<file path="src/rtl/fetch_unit.sv">
// -----------------------------------------------------------------------------
// fetch_unit
//   Instruction-fetch stage sitting directly in front of a read-only
//   instruction memory. Owns the program counter, presents the word address to
//   memory, captures the returned word into an IF/ID register and offers it to
//   decode through a valid/ready handshake. Taken branches/jumps redirect the
//   PC and flush the in-flight slot; a misaligned redirect target halts fetch
//   with a sticky fault until the next reset.
//
// Ports
//   clk, rst_n      clock, asynchronous active-low reset
//   imemAddr   out  word address to instruction memory (pc[R+1:2])
//   imemData   in   instruction word returned combinationally for imemAddr
//   redirect   in   load redirectPC this cycle
//   redirectPC in   redirect target byte address
//   outValid   out  instr/pcOut/pcPlus4 hold a valid instruction
//   outReady   in   decode accepts the instruction this cycle
//   instr      out  fetched instruction
//   pcOut      out  byte address of instr
//   pcPlus4    out  pcOut + 4 (wraps modulo 2**32)
//   fault      out  sticky misaligned-redirect flag; fetch halted
//   fetchCount out  instructions handed to decode (saturating)
//   stallCount out  RUN cycles with outValid=1, outReady=0, redirect=0
//
// Build option
//   FETCH_PERF_EN   when defined, fetchCount/stallCount counters are built;
//                   otherwise both outputs are tied to zero.
// -----------------------------------------------------------------------------
module fetch_unit #(
   parameter int          N        = 32,
   parameter int          R        = 6,
   parameter logic [31:0] RESET_PC = 32'h0000_0000
) (
   input  logic          clk,
   input  logic          rst_n,
   output logic [R-1:0]  imemAddr,
   input  logic [N-1:0]  imemData,
   input  logic          redirect,
   input  logic [31:0]   redirectPC,
   output logic          outValid,
   input  logic          outReady,
   output logic [N-1:0]  instr,
   output logic [31:0]   pcOut,
   output logic [31:0]   pcPlus4,
   output logic          fault,
   output logic [31:0]   fetchCount,
   output logic [31:0]   stallCount
);

   typedef enum logic [1:0] {
      IDLE = 2'd0,
      RUN  = 2'd1,
      HALT = 2'd2
   } state_e;

   state_e        state_q, state_d;
   logic [31:0]   pc_q, pc_d;
   logic          out_valid_q, out_valid_d;
   logic [N-1:0]  instr_q, instr_d;
   logic [31:0]   pc_out_q, pc_out_d;
   logic [31:0]   pc_plus4_q, pc_plus4_d;
   logic          fault_q, fault_d;

   // NOTE: every signal written here gets a default first so no path leaves
   // it unassigned; a missing default would infer a latch.
   always_comb begin
      state_d     = state_q;
      pc_d        = pc_q;
      out_valid_d = out_valid_q;
      instr_d     = instr_q;
      pc_out_d    = pc_out_q;
      pc_plus4_d  = pc_plus4_q;
      fault_d     = fault_q;

      unique case (state_q)
         IDLE: state_d = RUN;

         RUN: begin
            if (redirect && (redirectPC[1:0] != 2'b00)) begin
               fault_d     = 1'b1;
               out_valid_d = 1'b0;
               state_d     = HALT;
            end else if (redirect) begin
               // Flush wins over a stall: the held instruction is dropped.
               pc_d        = redirectPC;
               out_valid_d = 1'b0;
            end else if (!out_valid_q || outReady) begin
               instr_d     = imemData;
               pc_out_d    = pc_q;
               pc_plus4_d  = pc_q + 32'd4;
               out_valid_d = 1'b1;
               pc_d        = pc_q + 32'd4;
            end
         end

         HALT: out_valid_d = 1'b0;

         default: state_d = IDLE;
      endcase
   end

   // NOTE: sequential state uses non-blocking assignments so every flop
   // samples the pre-edge values regardless of statement order.
   always_ff @(posedge clk or negedge rst_n) begin
      if (!rst_n) begin
         state_q     <= IDLE;
         pc_q        <= RESET_PC;
         out_valid_q <= 1'b0;
         instr_q     <= '0;
         pc_out_q    <= '0;
         pc_plus4_q  <= '0;
         fault_q     <= 1'b0;
      end else begin
         state_q     <= state_d;
         pc_q        <= pc_d;
         out_valid_q <= out_valid_d;
         instr_q     <= instr_d;
         pc_out_q    <= pc_out_d;
         pc_plus4_q  <= pc_plus4_d;
         fault_q     <= fault_d;
      end
   end

`ifdef FETCH_PERF_EN
   logic [31:0] fetch_count_q, fetch_count_d;
   logic [31:0] stall_count_q, stall_count_d;
   logic        transfer;
   logic        stall;

   // A transfer on a redirect edge still counts: decode took the word.
   assign transfer = (state_q == RUN) && out_valid_q && outReady;
   assign stall    = (state_q == RUN) && out_valid_q && !outReady && !redirect;

   always_comb begin
      fetch_count_d = fetch_count_q;
      stall_count_d = stall_count_q;
      if (transfer && (fetch_count_q != 32'hFFFF_FFFF))
         fetch_count_d = fetch_count_q + 32'd1;
      if (stall && (stall_count_q != 32'hFFFF_FFFF))
         stall_count_d = stall_count_q + 32'd1;
   end

   always_ff @(posedge clk or negedge rst_n) begin
      if (!rst_n) begin
         fetch_count_q <= '0;
         stall_count_q <= '0;
      end else begin
         fetch_count_q <= fetch_count_d;
         stall_count_q <= stall_count_d;
      end
   end

   assign fetchCount = fetch_count_q;
   assign stallCount = stall_count_q;
`else
   assign fetchCount = 32'd0;
   assign stallCount = 32'd0;
`endif

   assign imemAddr = pc_q[R+1:2];
   assign outValid = out_valid_q;
   assign instr    = instr_q;
   assign pcOut    = pc_out_q;
   assign pcPlus4  = pc_plus4_q;
   assign fault    = fault_q;

endmodule

</file>
<file path="config.mk">
export PLATFORM = ihp-sg13g2
export DESIGN_NAME = fetch_unit
export DESIGN_NICKNAME = d
export VERILOG_FILES = /design/src/rtl/fetch_unit.sv
export SDC_FILE = /design/constraint.sdc
export NUM_CORES = 1
export LEC_CHECK = 0
export BUFFER_PORTS_ARGS = -buffer_cell sg13g2_buf_2
export CAP_MARGIN = 20
export CORE_MARGIN = 35
export CORE_UTILIZATION = 35
export CTS_BUF_LIST = sg13g2_buf_8 sg13g2_buf_16
export CTS_CLUSTER_DIAMETER = 60
export DETAILED_ROUTE_END_ITERATION = 16
export PLACE_DENSITY = 0.58
export SLEW_MARGIN = 30
export SYNTH_ARGS = -nofsm -noshare
export SYNTH_HDL_FRONTEND = slang
export SYNTH_SLANG_ARGS = --single-unit
</file>
<file path="constraint.sdc">
create_clock -name clk -period 1.7 [get_ports clk]
set_input_delay 0.255 -clock clk [delete_from_list [all_inputs] [get_ports clk]]
set_output_delay 0.255 -clock clk [all_outputs]
set_load 0.01 [all_outputs]
</file>
==> results.py, run 1 <==
metrics = {
    "outcome": {
        "outcome": "finished with violations",
        "violations": "fanout limit",
    },
    "layout": {
        "nets": 973,
        "nFillCells": 1962,
        "drive_gt1_frac": 0.2575,
        "syn_to_final_growth_pct": 26.29,
        "n_antenna_cell": 0,
    },
    "grt": {
        "grt_use_total": 0.06438,
        "grt_start_max_net_pins": 17,
        "grt_first_pass_wirelength_microns": 44860,
        "overflow": 0,
        "antenna_found_initial": 0,
        "first_global_vias": 5570,
    },
    "power": {
        "irDropWorstVdd_mv": 17.03,
        "p_leak_nw": 1195,
        "powerDensity_nw_per_um2": 953.0,
        "totalPowerFinal_mw": 14.06,
    },
    "clocking": {
        "cts-root-buf": "buf_8",
        "cts_resized": 0,
        "cts_tree": "built",
        "cts_buffers": 49,
        "htree_num_levels": 5,
        "cts.path.max_buffers": 3,
        "cts.sinks": 130,
        "hold_buffers": 0,
        "clkTransAtPathRegs_ns": 0.02,
        "cts_setup_buffers": 0,
        "clkLatencyLatePin_ns": 0.37,
    },
    "placed_design": {
        "globalplace.congestion": 0.5704,
        "io_buffers": 171,
        "place_ws_ns": 0.1658,
        "hpwl_microns": 26010,
    },
    "synth": {
        "synthesis.area_sq_um": 11680,
        "yosys_warnings": 1,
        "syn-instance-count": 665,
        "yosysTopAreaCellShare": 0.5453,
        "syn_area_per_cell_sq_um": 17.56,
        "synth-seq-cells": 130,
        "yosysMostFrequentCell": "dfrbpq_1",
        "yosys.area.top_type": "dfrbpq_1",
        "synth_area_leaders": "dfrbpq_1 55%, mux2_1 6.7%, buf_1 6.4%",
        "ys.flop_type": "dfrbpq_1",
        "synth_common_cells": "130 x dfrbpq_1, 103 x buf_1, 70 x o21ai_1, 69 x nand2_1, 43 x mux2_1",
        "yosysSeqAreaShare": 0.5453,
        "synthDistinctLibCells": 34,
    },
    "min_path": {
        "holdPathStages": 3,
        "hp-class": "in -> reg",
    },
    "setup_path": {
        "critPathKind": "reg -> reg",
        "cp-end-kind": "flop",
        "crit_fanout": 8,
        "worst_setup_path_start_kind": "flop",
        "worst_ep_required_time_ns": 1.95,
        "worstPathArrival_ns": 1.75,
        "rr_worst_depth": 5,
    },
    "timing": {
        "fanout_violations": 1,
        "setup_ws_ns": 0.1965,
        "post-route-min-period_ns": 1.503,
        "maxSlewHeadroom": 0.8673,
        "min_period_over_period": 0.8844,
        "setup_violations": 0,
        "fin_skew_ns": 0.005682,
        "tns_ns": 0,
        "rsz0062_at_grt": "false",
        "holdWs_ns": 0.05668,
        "tightest_slew_ns": 0.3326,
        "final-hold-violation-count": 0,
        "fmax_mhz": 665.1,
        "finalMaxSlewViolations": 0,
    },
    "floorplan": {
        "ios": 236,
        "initial_core_util": 0.3604,
        "die_y_microns": 252.7,
        "tap_cells": 0,
        "die_w_microns": 252.7,
        "die-area_sq_um": 63840,
        "core-area_sq_um": 32410,
        "row_count": 47,
    },
    "drt": {
        "drt-wirelength-per-cell_microns": 34.99,
        "drt_wl_total_microns": 31670,
        "viasPerCell": 5.683,
        "vias": 5143,
        "drt_first_pass_iters": 4,
        "ant_nets": 0,
        "drt-initial-drc-count": 232,
        "remaining_drc_errors": 0,
    },
    "job": {
        "cap_violations": 0,
    },
}
==> layer usage <==
| layer | global-route usage | routed length (microns) | vias to the layer above |
|---|---|---|---|
| Metal1 | - | - | 2717 |
| Metal2 | 0.1548 | 16560 | 2367 |
| Metal3 | 0.1072 | 14620 | 59 |
| Metal4 | 0 | 476 | 0 |
| Metal5 | 0 | 0 | - |
==> area by class of cell <==
type	count	area, sq um	share of cell area
Sequential cell	130	6369	0.4318
Multi-Input combinational cell	382	4090	0.2773
Timing Repair Buffer	253	2175	0.1475
Clock buffer	49	1504	0.1020
Tie cell	64	464.5	0.03149
Inverter	25	136.1	0.009226
Clock inverter	2	10.89	0.0007381
==> worst paths after layout <==
check | startpoint | endpoint | slack (ns)
min in group asynchronous | rst_n | pcPlus4[22]$_DFFE_PN0P_ | 0.29
hold reg to reg | pc_q[1]$_DFFE_PN0P_ | pc_q[1]$_DFFE_PN0P_ | 0.27
max in group asynchronous | rst_n | instr[10]$_DFFE_PN0P_ | 0.98
setup reg to reg | state_q[0]$_DFFE_PN0P_ | instr[12]$_DFFE_PN0P_ | 0.20
hold / removal | redirectPC[24] | pc_q[24]$_DFFE_PN0P_ | 0.06
setup / recovery | state_q[0]$_DFFE_PN0P_ | instr[12]$_DFFE_PN0P_ | 0.20
==> per-stage QoR <==
stage            util  instances  cell area, sq um
3_3_place_gp   0.4084        854             13230
5_1_grt        0.4552        905             14750
2_1_floorplan       -        728             12140
3_5_place_dp   0.4084        854             13230
4_1_cts        0.4552        905             14750
6_report       0.4552        905             14750
==> registers in the layout, summed over array words and instances, names as in the netlist <==
signal    flops
pc_q         32
pcOut        32
outValid      1
state_q       2
pcPlus4      30
instr        32
fault         1
==> critical path: stages (launching register included) <==
cell,delay (ns)
dfrbpq_1,0.23
nand2b_1,0.18
nor3_1,0.31
buf_4,0.22
buf_1,0.22
mux2_1,0.22
==> cells by family after synthesis <==
logic type	after synthesis	share of synthesized area
xor gates and xnor gates	25	0.03107
muxes	44	0.06851
AOI/OAI and AO/OA	116	0.09674
buffers and inverters	152	0.1039
and+or+nand+nor	197	0.1538
other	1	0.0006214
DFF	130	0.5453
==> report_power, final <==
part           switching [mW]  internal, mW
Combinational            1.85          1.59
Clock                    1.12          2.79
Sequential              0.637          6.07
Total                    3.61          10.4
==> cell usage in the layout, fill, tap and decap left out <==
cell	synthesis	routed
a21o_1	7	7
a21oi_1	20	20
a221oi_1	5	5
a22oi_1	14	14
and2_1	6	6
and3_1	4	4
and4_1	2	2
buf_1	103	77
buf_16	0	16
buf_2	15	174
buf_4	2	1
buf_8	7	34
dfrbpq_1	130	130
inv_1	25	27
mux2_1	43	43
mux2_2	1	1
nand2_1	69	69
nand2b_1	8	8
nand3_1	33	33
nand3b_1	5	5
nand4_1	12	12
nor2_1	21	21
nor2b_1	6	6
nor3_1	14	14
nor3_2	1	1
nor4_1	3	3
nor4_2	5	5
o21ai_1	70	70
or2_1	1	1
or3_1	4	4
or3_2	1	1
or4_1	2	2
tielo	1	64
xnor2_1	21	21
xor2_1	4	4
(Power assumes the default switching activity.)
==> run 2, diff against run 1 <==
Settings changed: ABC_AREA set to 1, BUFFER_PORTS_ARGS -buffer_cell sg13g2_buf_2 to -buffer_cell sg13g2_buf_4, PLACE_DENSITY 0.58 to 0.59.
==> run 2 against run 1 <==
  * The run ends with fanout limit, setup timing unresolved
  * Final area up 4.1%
  * Global-route usage fell by 0.091 points
  * Highest routed layer unchanged
  * Via count is 6.4% lower
  * Critical path depth grew 11
  * Total power rose by 4.7%
  * Non-clock buffer count grew 21
  * Synthesized area decreased by 7.5%
  * Final cell count down 1.7%
  * Clock power is essentially flat
  * Largest power group unchanged
  * Synthesized cell count decreased by 9.6%
==> results.py, run 2 <==
metrics = {
    "outcome": {
        "outcome": "finished with violations",
        "violations": "fanout limit, setup timing",
    },
    "layout": {
        "drive_gt1_frac": 0.2910,
        "n_antenna_cell": 0,
        "nets": 957,
        "final_cells": 890,
        "final_common_cell": "buf_4",
        "stdcell_area_sq_um": 15350,
        "final_cell_mix": "173 x buf_4, 127 x dfrbpq_1, 93 x buf_1",
        "syn_to_final_growth_pct": 42.10,
    },
    "setup_path": {
        "worstPathArrival_ns": 2.24,
        "worst_ep_required_time_ns": 1.94,
        "cp-end-kind": "flop",
        "r2r_slack_ns": -0.29,
        "reg2reg_from": "pc_q[3]$_DFFE_PN0P_",
        "r2r_end": "pc_q[27]$_DFFE_PN0P_",
        "worst_setup_path_start_kind": "flop",
        "crit_fanout": 4,
        "rr_worst_depth": 16,
        "critPathKind": "reg -> reg",
    },
    "timing": {
        "post-route-min-period_ns": 1.992,
        "tns_ns": -4.289,
        "setup_ws_ns": -0.2918,
        "finalMaxSlewViolations": 0,
        "fanout_violations": 1,
        "final-hold-violation-count": 0,
        "min_period_over_period": 1.172,
        "fin_skew_ns": 0.006407,
        "maxSlewHeadroom": 0.9025,
        "fmax_mhz": 502.1,
        "rsz0062_at_grt": "true",
        "tightest_slew_ns": 0.2445,
        "holdWs_ns": 0.08288,
        "setup_violations": 24,
    },
    "job": {
        "cap_violations": 0,
    },
    "floorplan": {
        "row_count": 45,
        "tap_cells": 0,
        "die-area_sq_um": 60350,
        "die_y_microns": 245.7,
        "die_w_microns": 245.7,
        "ios": 236,
        "initial_core_util": 0.3624,
        "core-area_sq_um": 29800,
    },
    "synth": {
        "yosys_warnings": 1,
        "synth_area_leaders": "dfrbpq_1 59%, mux2_1 8.9%, o21ai_1 7.1%",
        "yosysTopAreaCellShare": 0.5896,
        "synth_common_cells": "130 x dfrbpq_1, 97 x buf_1, 84 x o21ai_1, 57 x nand2_1",
        "synth-seq-cells": 130,
        "yosysSeqAreaShare": 0.5896,
        "synthDistinctLibCells": 26,
        "yosys.area.top_type": "dfrbpq_1",
        "synthesis.area_sq_um": 10800,
        "ys.flop_type": "dfrbpq_1",
        "syn-instance-count": 601,
        "syn_area_per_cell_sq_um": 17.97,
        "yosysMostFrequentCell": "dfrbpq_1",
    },
    "clocking": {
        "cts.path.max_buffers": 3,
        "clkTransAtPathRegs_ns": 0.03,
        "cts.sinks": 130,
        "cts-root-buf": "buf_8",
        "clkLatencyLatePin_ns": 0.37,
        "htree_num_levels": 5,
        "hold_buffers": 0,
        "cts_tree": "built",
        "cts_buffers": 49,
    },
    "drt": {
        "drt_first_pass_iters": 4,
        "remaining_drc_errors": 0,
        "drt_wl_total_microns": 29550,
        "vias": 4816,
        "viasPerCell": 5.411,
        "ant_nets": 0,
        "drt-wirelength-per-cell_microns": 33.20,
        "drt-initial-drc-count": 126,
    },
    "grt": {
        "grt_start_max_net_pins": 17,
        "antenna_found_initial": 0,
        "first_global_vias": 5287,
        "overflow": 0,
        "grt_use_total": 0.06347,
        "grt_first_pass_wirelength_microns": 42110,
    },
    "power": {
        "seq_power_share": 0.455,
        "irDropWorstVdd_mv": 11.23,
        "p_leak_nw": 1037,
        "totalPowerFinal_mw": 14.71,
        "clkPwrFrac": 0.266,
        "powerDensity_nw_per_um2": 958.7,
        "switchingPower_mw": 3.642,
        "pwr-share-comb": 0.279,
        "p_sw_frac": 0.2475,
        "intPower_mw": 11.07,
    },
    "min_path": {
        "holdPathStages": 2,
        "hold_start": "imemData[5]",
        "whs_endpoint": "instr[5]$_DFFE_PN0P_",
        "hp-class": "in -> reg",
    },
    "placed_design": {
        "hpwl_microns": 24460,
        "place_inst": 826,
        "globalplace.congestion": 0.6009,
        "place_area_sq_um": 13680,
        "io_buffers": 171,
    },
}
-- run 2: changes by cell type after synthesis, sizes merged, moves of 6 or more --
cell | before | now
mux2 | 44 | 53
inv | 25 | 55
nor4 | 8 | 0
a21o | 7 | 1
nor3 | 15 | 6
a22oi | 14 | 8
a21oi | 20 | 38
buf | 127 | 100
nand3 | 33 | 7
nand2 | 69 | 60
nand4 | 12 | 3
o21ai | 70 | 84
-- run 2: per-layer routing --
metal,global-route usage,vias up,wire [microns]
Metal4,0,0,108
Metal1,-,2526,-
Metal3,0.1230,37,15750
Metal5,0,-,0
Metal2,0.1309,2253,13700
-- run 2: final cells by class --
type	instances	area (sq um)
sequential	130	6374
clock buffer	49	1504
inverter	55	304.8
tie	64	464.5
multi-input combinational	315	3426
timing repair buffer	274	3259
clock inverter	3	16.33
fill	1654	14450
-- run 2: kinds of logic after synthesis --
logic type      count (synthesis)  synth area share
compound gates                131            0.1117
mux                            53           0.08903
other cells                     1         0.0006719
xor+xnor                       17           0.02285
buf+inv                       155           0.09726
flops                         130            0.5896
simple gates                  114           0.08887
-- run 2: what timing repair did --
| item | CTS | global route |
|---|---|---|
| pin swaps | 3 | 10 |
| setup endpoints to repair | 23 | 28 |
| resized for setup | 3 | 14 |
| setup buffers | 1 | 12 |
-- run 2: how the worst max path moves through the flow --
stage | slack [ns] | end | start
after floorplan | -0.45 | pc_q[28]$_DFFE_PN0P_ | pc_q[2]$_DFFE_PN0P_
after global placement | -0.21 | pc_q[30]$_DFFE_PN0P_ | pc_q[3]$_DFFE_PN0P_
after detailed placement | -0.31 | pcPlus4[31]$_DFFE_PN0P_ | pc_q[5]$_DFFE_PN0P_
after CTS | -0.31 | pc_q[30]$_DFFE_PN0P_ | pc_q[3]$_DFFE_PN0P_
after global routing | -0.50 | pc_q[27]$_DFFE_PN0P_ | pc_q[3]$_DFFE_PN0P_
final | -0.29 | pc_q[27]$_DFFE_PN0P_ | pc_q[3]$_DFFE_PN0P_
-- run 2: stage by stage --
step / setup slack (ns) / utilization
CTS: -0.3122 / 0.5107
global placement: -0.2145 / 0.4591
finish: -0.2918 / 0.5150
floorplan: -0.4533 / -
detailed placement: -0.3117 / 0.4591
global route: -0.4977 / 0.5150
-- run 2: power by group through the flow --
stage	clock network [mW]	registers (mW)	logic (mW)
finish	3.91	6.70	4.11
global route	4.11	6.82	4.53
CTS	3.95	6.71	4.15
detailed placement	0	6.72	4.11
global placement	0	6.69	4.08
floorplan	0	6.79	1.71
-- run 2: worst max-delay path, cell delays in order (launching register included) --
cell and delay, ns:
dfrbpq_2 0.19, nand2_2 0.06, nor3_2 0.08, nand4_1 0.16, nor3_2 0.12, nand4_1 0.12
buf_2 0.11, nor3_2 0.10, nand4_1 0.17, nor3_2 0.11, nand3_1 0.09, buf_4 0.10
nor2_2 0.11, buf_1 0.11, xnor2_1 0.08, o21ai_1 0.10, o21ai_1 0.05
==> run 3, diff against run 2 <==
Clock period 1.7 ns to 1.9 ns, I/O delays scaled along.
==> run 3 against run 2 <==
  * The run still ends with fanout limit, setup timing unresolved
  * Core utilization down 0.41 points
  * Clock power down 10%
  * First-iteration DRC count rose by 29%
  * Setup slack better by 0.17 ns
  * Final area shrank 0.80%
  * Final cell count decreased by 1.6%
  * Sequential power down 11%
  * Largest cell class unchanged
  * Largest power group unchanged
==> results.py, run 3 (synthesis gave the netlist of run 2 again) <==
metrics = {
    "outcome": {
        "outcome": "finished with violations",
        "violations": "fanout limit, setup timing",
    },
    "timing": {
        "min_period_over_period": 1.066,
        "fanout_violations": 1,
        "holdWs_ns": 0.1062,
        "fin_skew_ns": 0.01174,
        "fmax_mhz": 493.5,
        "setup_violations": 14,
        "tightest_slew_ns": 0.2382,
        "rsz0062_at_grt": "true",
        "setup_ws_ns": -0.1262,
        "finalMaxSlewViolations": 0,
        "tns_ns": -1.083,
        "maxSlewHeadroom": 0.9050,
        "final-hold-violation-count": 0,
        "post-route-min-period_ns": 2.026,
    },
    "power": {
        "irDropWorstVdd_mv": 14.23,
        "totalPowerFinal_mw": 13.10,
        "seq_power_share": 0.456,
        "switchingPower_mw": 3.225,
        "pwr-share-comb": 0.275,
        "clkPwrFrac": 0.269,
        "intPower_mw": 9.878,
        "powerDensity_nw_per_um2": 860.7,
        "p_sw_frac": 0.2461,
        "p_leak_nw": 1037,
    },
    "drt": {
        "drt_wl_total_microns": 29440,
        "ant_nets": 0,
        "drt-wirelength-per-cell_microns": 33.61,
        "wl_metal4_microns": 235,
        "remaining_drc_errors": 0,
        "drt_first_pass_iters": 4,
        "wl_metal2_microns": 14270,
        "viasPerCell": 5.390,
        "wl_metal3_microns": 14930,
        "vias": 4722,
        "drt-initial-drc-count": 162,
    },
    "layout": {
        "syn_to_final_growth_pct": 40.95,
        "drive_gt1_frac": 0.2922,
        "nFillCells": 1685,
        "final_common_cell": "buf_4",
        "nets": 942,
        "n_antenna_cell": 0,
        "post-route-util": 0.5109,
        "final_cell_mix": "172 x buf_4, 128 x dfrbpq_1, 84 x o21ai_1",
    },
    "placed_design": {
        "place_ws_ns": -0.1137,
        "hpwl_microns": 24380,
        "globalplace.congestion": 0.6076,
        "io_buffers": 171,
    },
    "clocking": {
        "cts.sinks": 130,
        "cts-root-buf": "buf_8",
        "cts_buffers": 49,
        "htree_num_levels": 5,
        "cts.path.max_buffers": 3,
        "hold_buffers": 0,
        "clkTransAtPathRegs_ns": 0.02,
        "clkLatencyLatePin_ns": 0.37,
        "cts_tree": "built",
    },
    "min_path": {
        "hold_start": "imemData[1]",
        "hp-class": "in -> reg",
    },
    "setup_path": {
        "slowest_delay_ns": 0.18,
        "reg2reg_from": "pc_q[3]$_DFFE_PN0P_",
        "worst_setup_path_start_kind": "flop",
        "crit_fanout": 3,
        "critPathKind": "reg -> reg",
        "worstPathArrival_ns": 2.28,
        "crit_start": "pc_q[3]$_DFFE_PN0P_",
        "critical_path.cell_chain": "nand2_2 > nor3_2 > nand4_1 > buf_2 > nor3_2 > nand4_1 > buf_2 > nor3_2 > nand4_1 > buf_2 > nor3_2 > nand3_1 > buf_4 > buf_1 > buf_2 > xnor2_1 > buf_1 > mux2_1",
        "worst_ep_required_time_ns": 2.16,
        "cp-end-kind": "flop",
        "crit_path_top_delay_cell": "dfrbpq_2",
        "r2r_slack_ns": -0.13,
    },
    "floorplan": {
        "initial_core_util": 0.3624,
        "ios": 236,
        "tap_cells": 0,
        "die-area_sq_um": 60350,
        "die_y_microns": 245.7,
        "row_count": 45,
        "core-area_sq_um": 29800,
        "die_w_microns": 245.7,
    },
    "grt": {
        "antenna_found_initial": 0,
        "first_global_vias": 5261,
        "grt_first_pass_wirelength_microns": 42330,
        "grt_start_max_net_pins": 17,
        "grt_use_total": 0.06389,
        "overflow": 0,
    },
    "job": {
        "cap_violations": 0,
    },
}
[run 3: cell count changes in the layout (fill, tap and decap cells not counted), sizes merged]
cell  previous run  this run
inv             58        59
buf            323       308
[run 3: worst max-delay path: cells and delay by family (launching register included)]
family | cells | cell delay, ns
AND/OR/NAND/NOR | 9 | 0.86
buffers and inverters | 7 | 0.65
flip-flops | 1 | 0.18
XOR/XNOR | 1 | 0.11
multiplexers | 1 | 0.11
[run 3: stage by stage]
stage,std cells,cell area [sq um]
global placement,819,13630
detailed placement,819,13630
global route,876,15220
finish,876,15220
floorplan,664,11260
CTS,873,15180
[run 3: power by group through the flow]
stage / Clock (mW) / Combinational, mW / Sequential, mW
after floorplan: 0 / 1.53 / 6.08
after global placement: 0 / 3.63 / 5.98
after detailed placement: 0 / 3.64 / 6.01
after CTS: 3.56 / 3.67 / 5.99
after global routing: 3.69 / 4.00 / 6.09
final: 3.52 / 3.60 / 5.98
[run 3: worst paths after layout]
check | endpoint | cells after the start
max | pcPlus4[26]$_DFFE_PN0P_ | 18
min | instr[1]$_DFFE_PN0P_ | 2
max reg2reg | pcPlus4[26]$_DFFE_PN0P_ | 18
min reg2reg | pc_q[0]$_DFFE_PN0P_ | 2
max in group asynchronous | pcPlus4[20]$_DFFE_PN0P_ | 3
min in group asynchronous | pcPlus4[5]$_DFFE_PN0P_ | 1
[run 3: area by class of cell]
type,count,area [sq um],area share
Inverter,55,304.8,0.02002
Multi-Input combinational cell,315,3411,0.2241
Sequential cell,130,6372,0.4185
Tie cell,64,464.5,0.03051
Clock inverter,4,21.77,0.001430
Clock buffer,49,1504,0.09880
Timing Repair Buffer,259,3146,0.2067
[run 3: timing repair]
| action | 4_1_cts | 5_1_grt |
|---|---|---|
| pin swaps | 2 | 6 |
| setup endpoints to repair | 13 | 22 |
| cloned | 0 | 0 |
| endpoints found under the hold margin | 0 | 0 |
| setup buffers | 2 | 4 |
| resized for setup | 4 | 8 |
[run 3: metal layers]
metal	global-route usage	part of all wire	up-vias
Metal5	0	0	-
Metal4	0	0.0080	0
Metal3	0.1182	0.51	39
Metal2	0.1389	0.48	2181
Metal1	-	-	2502
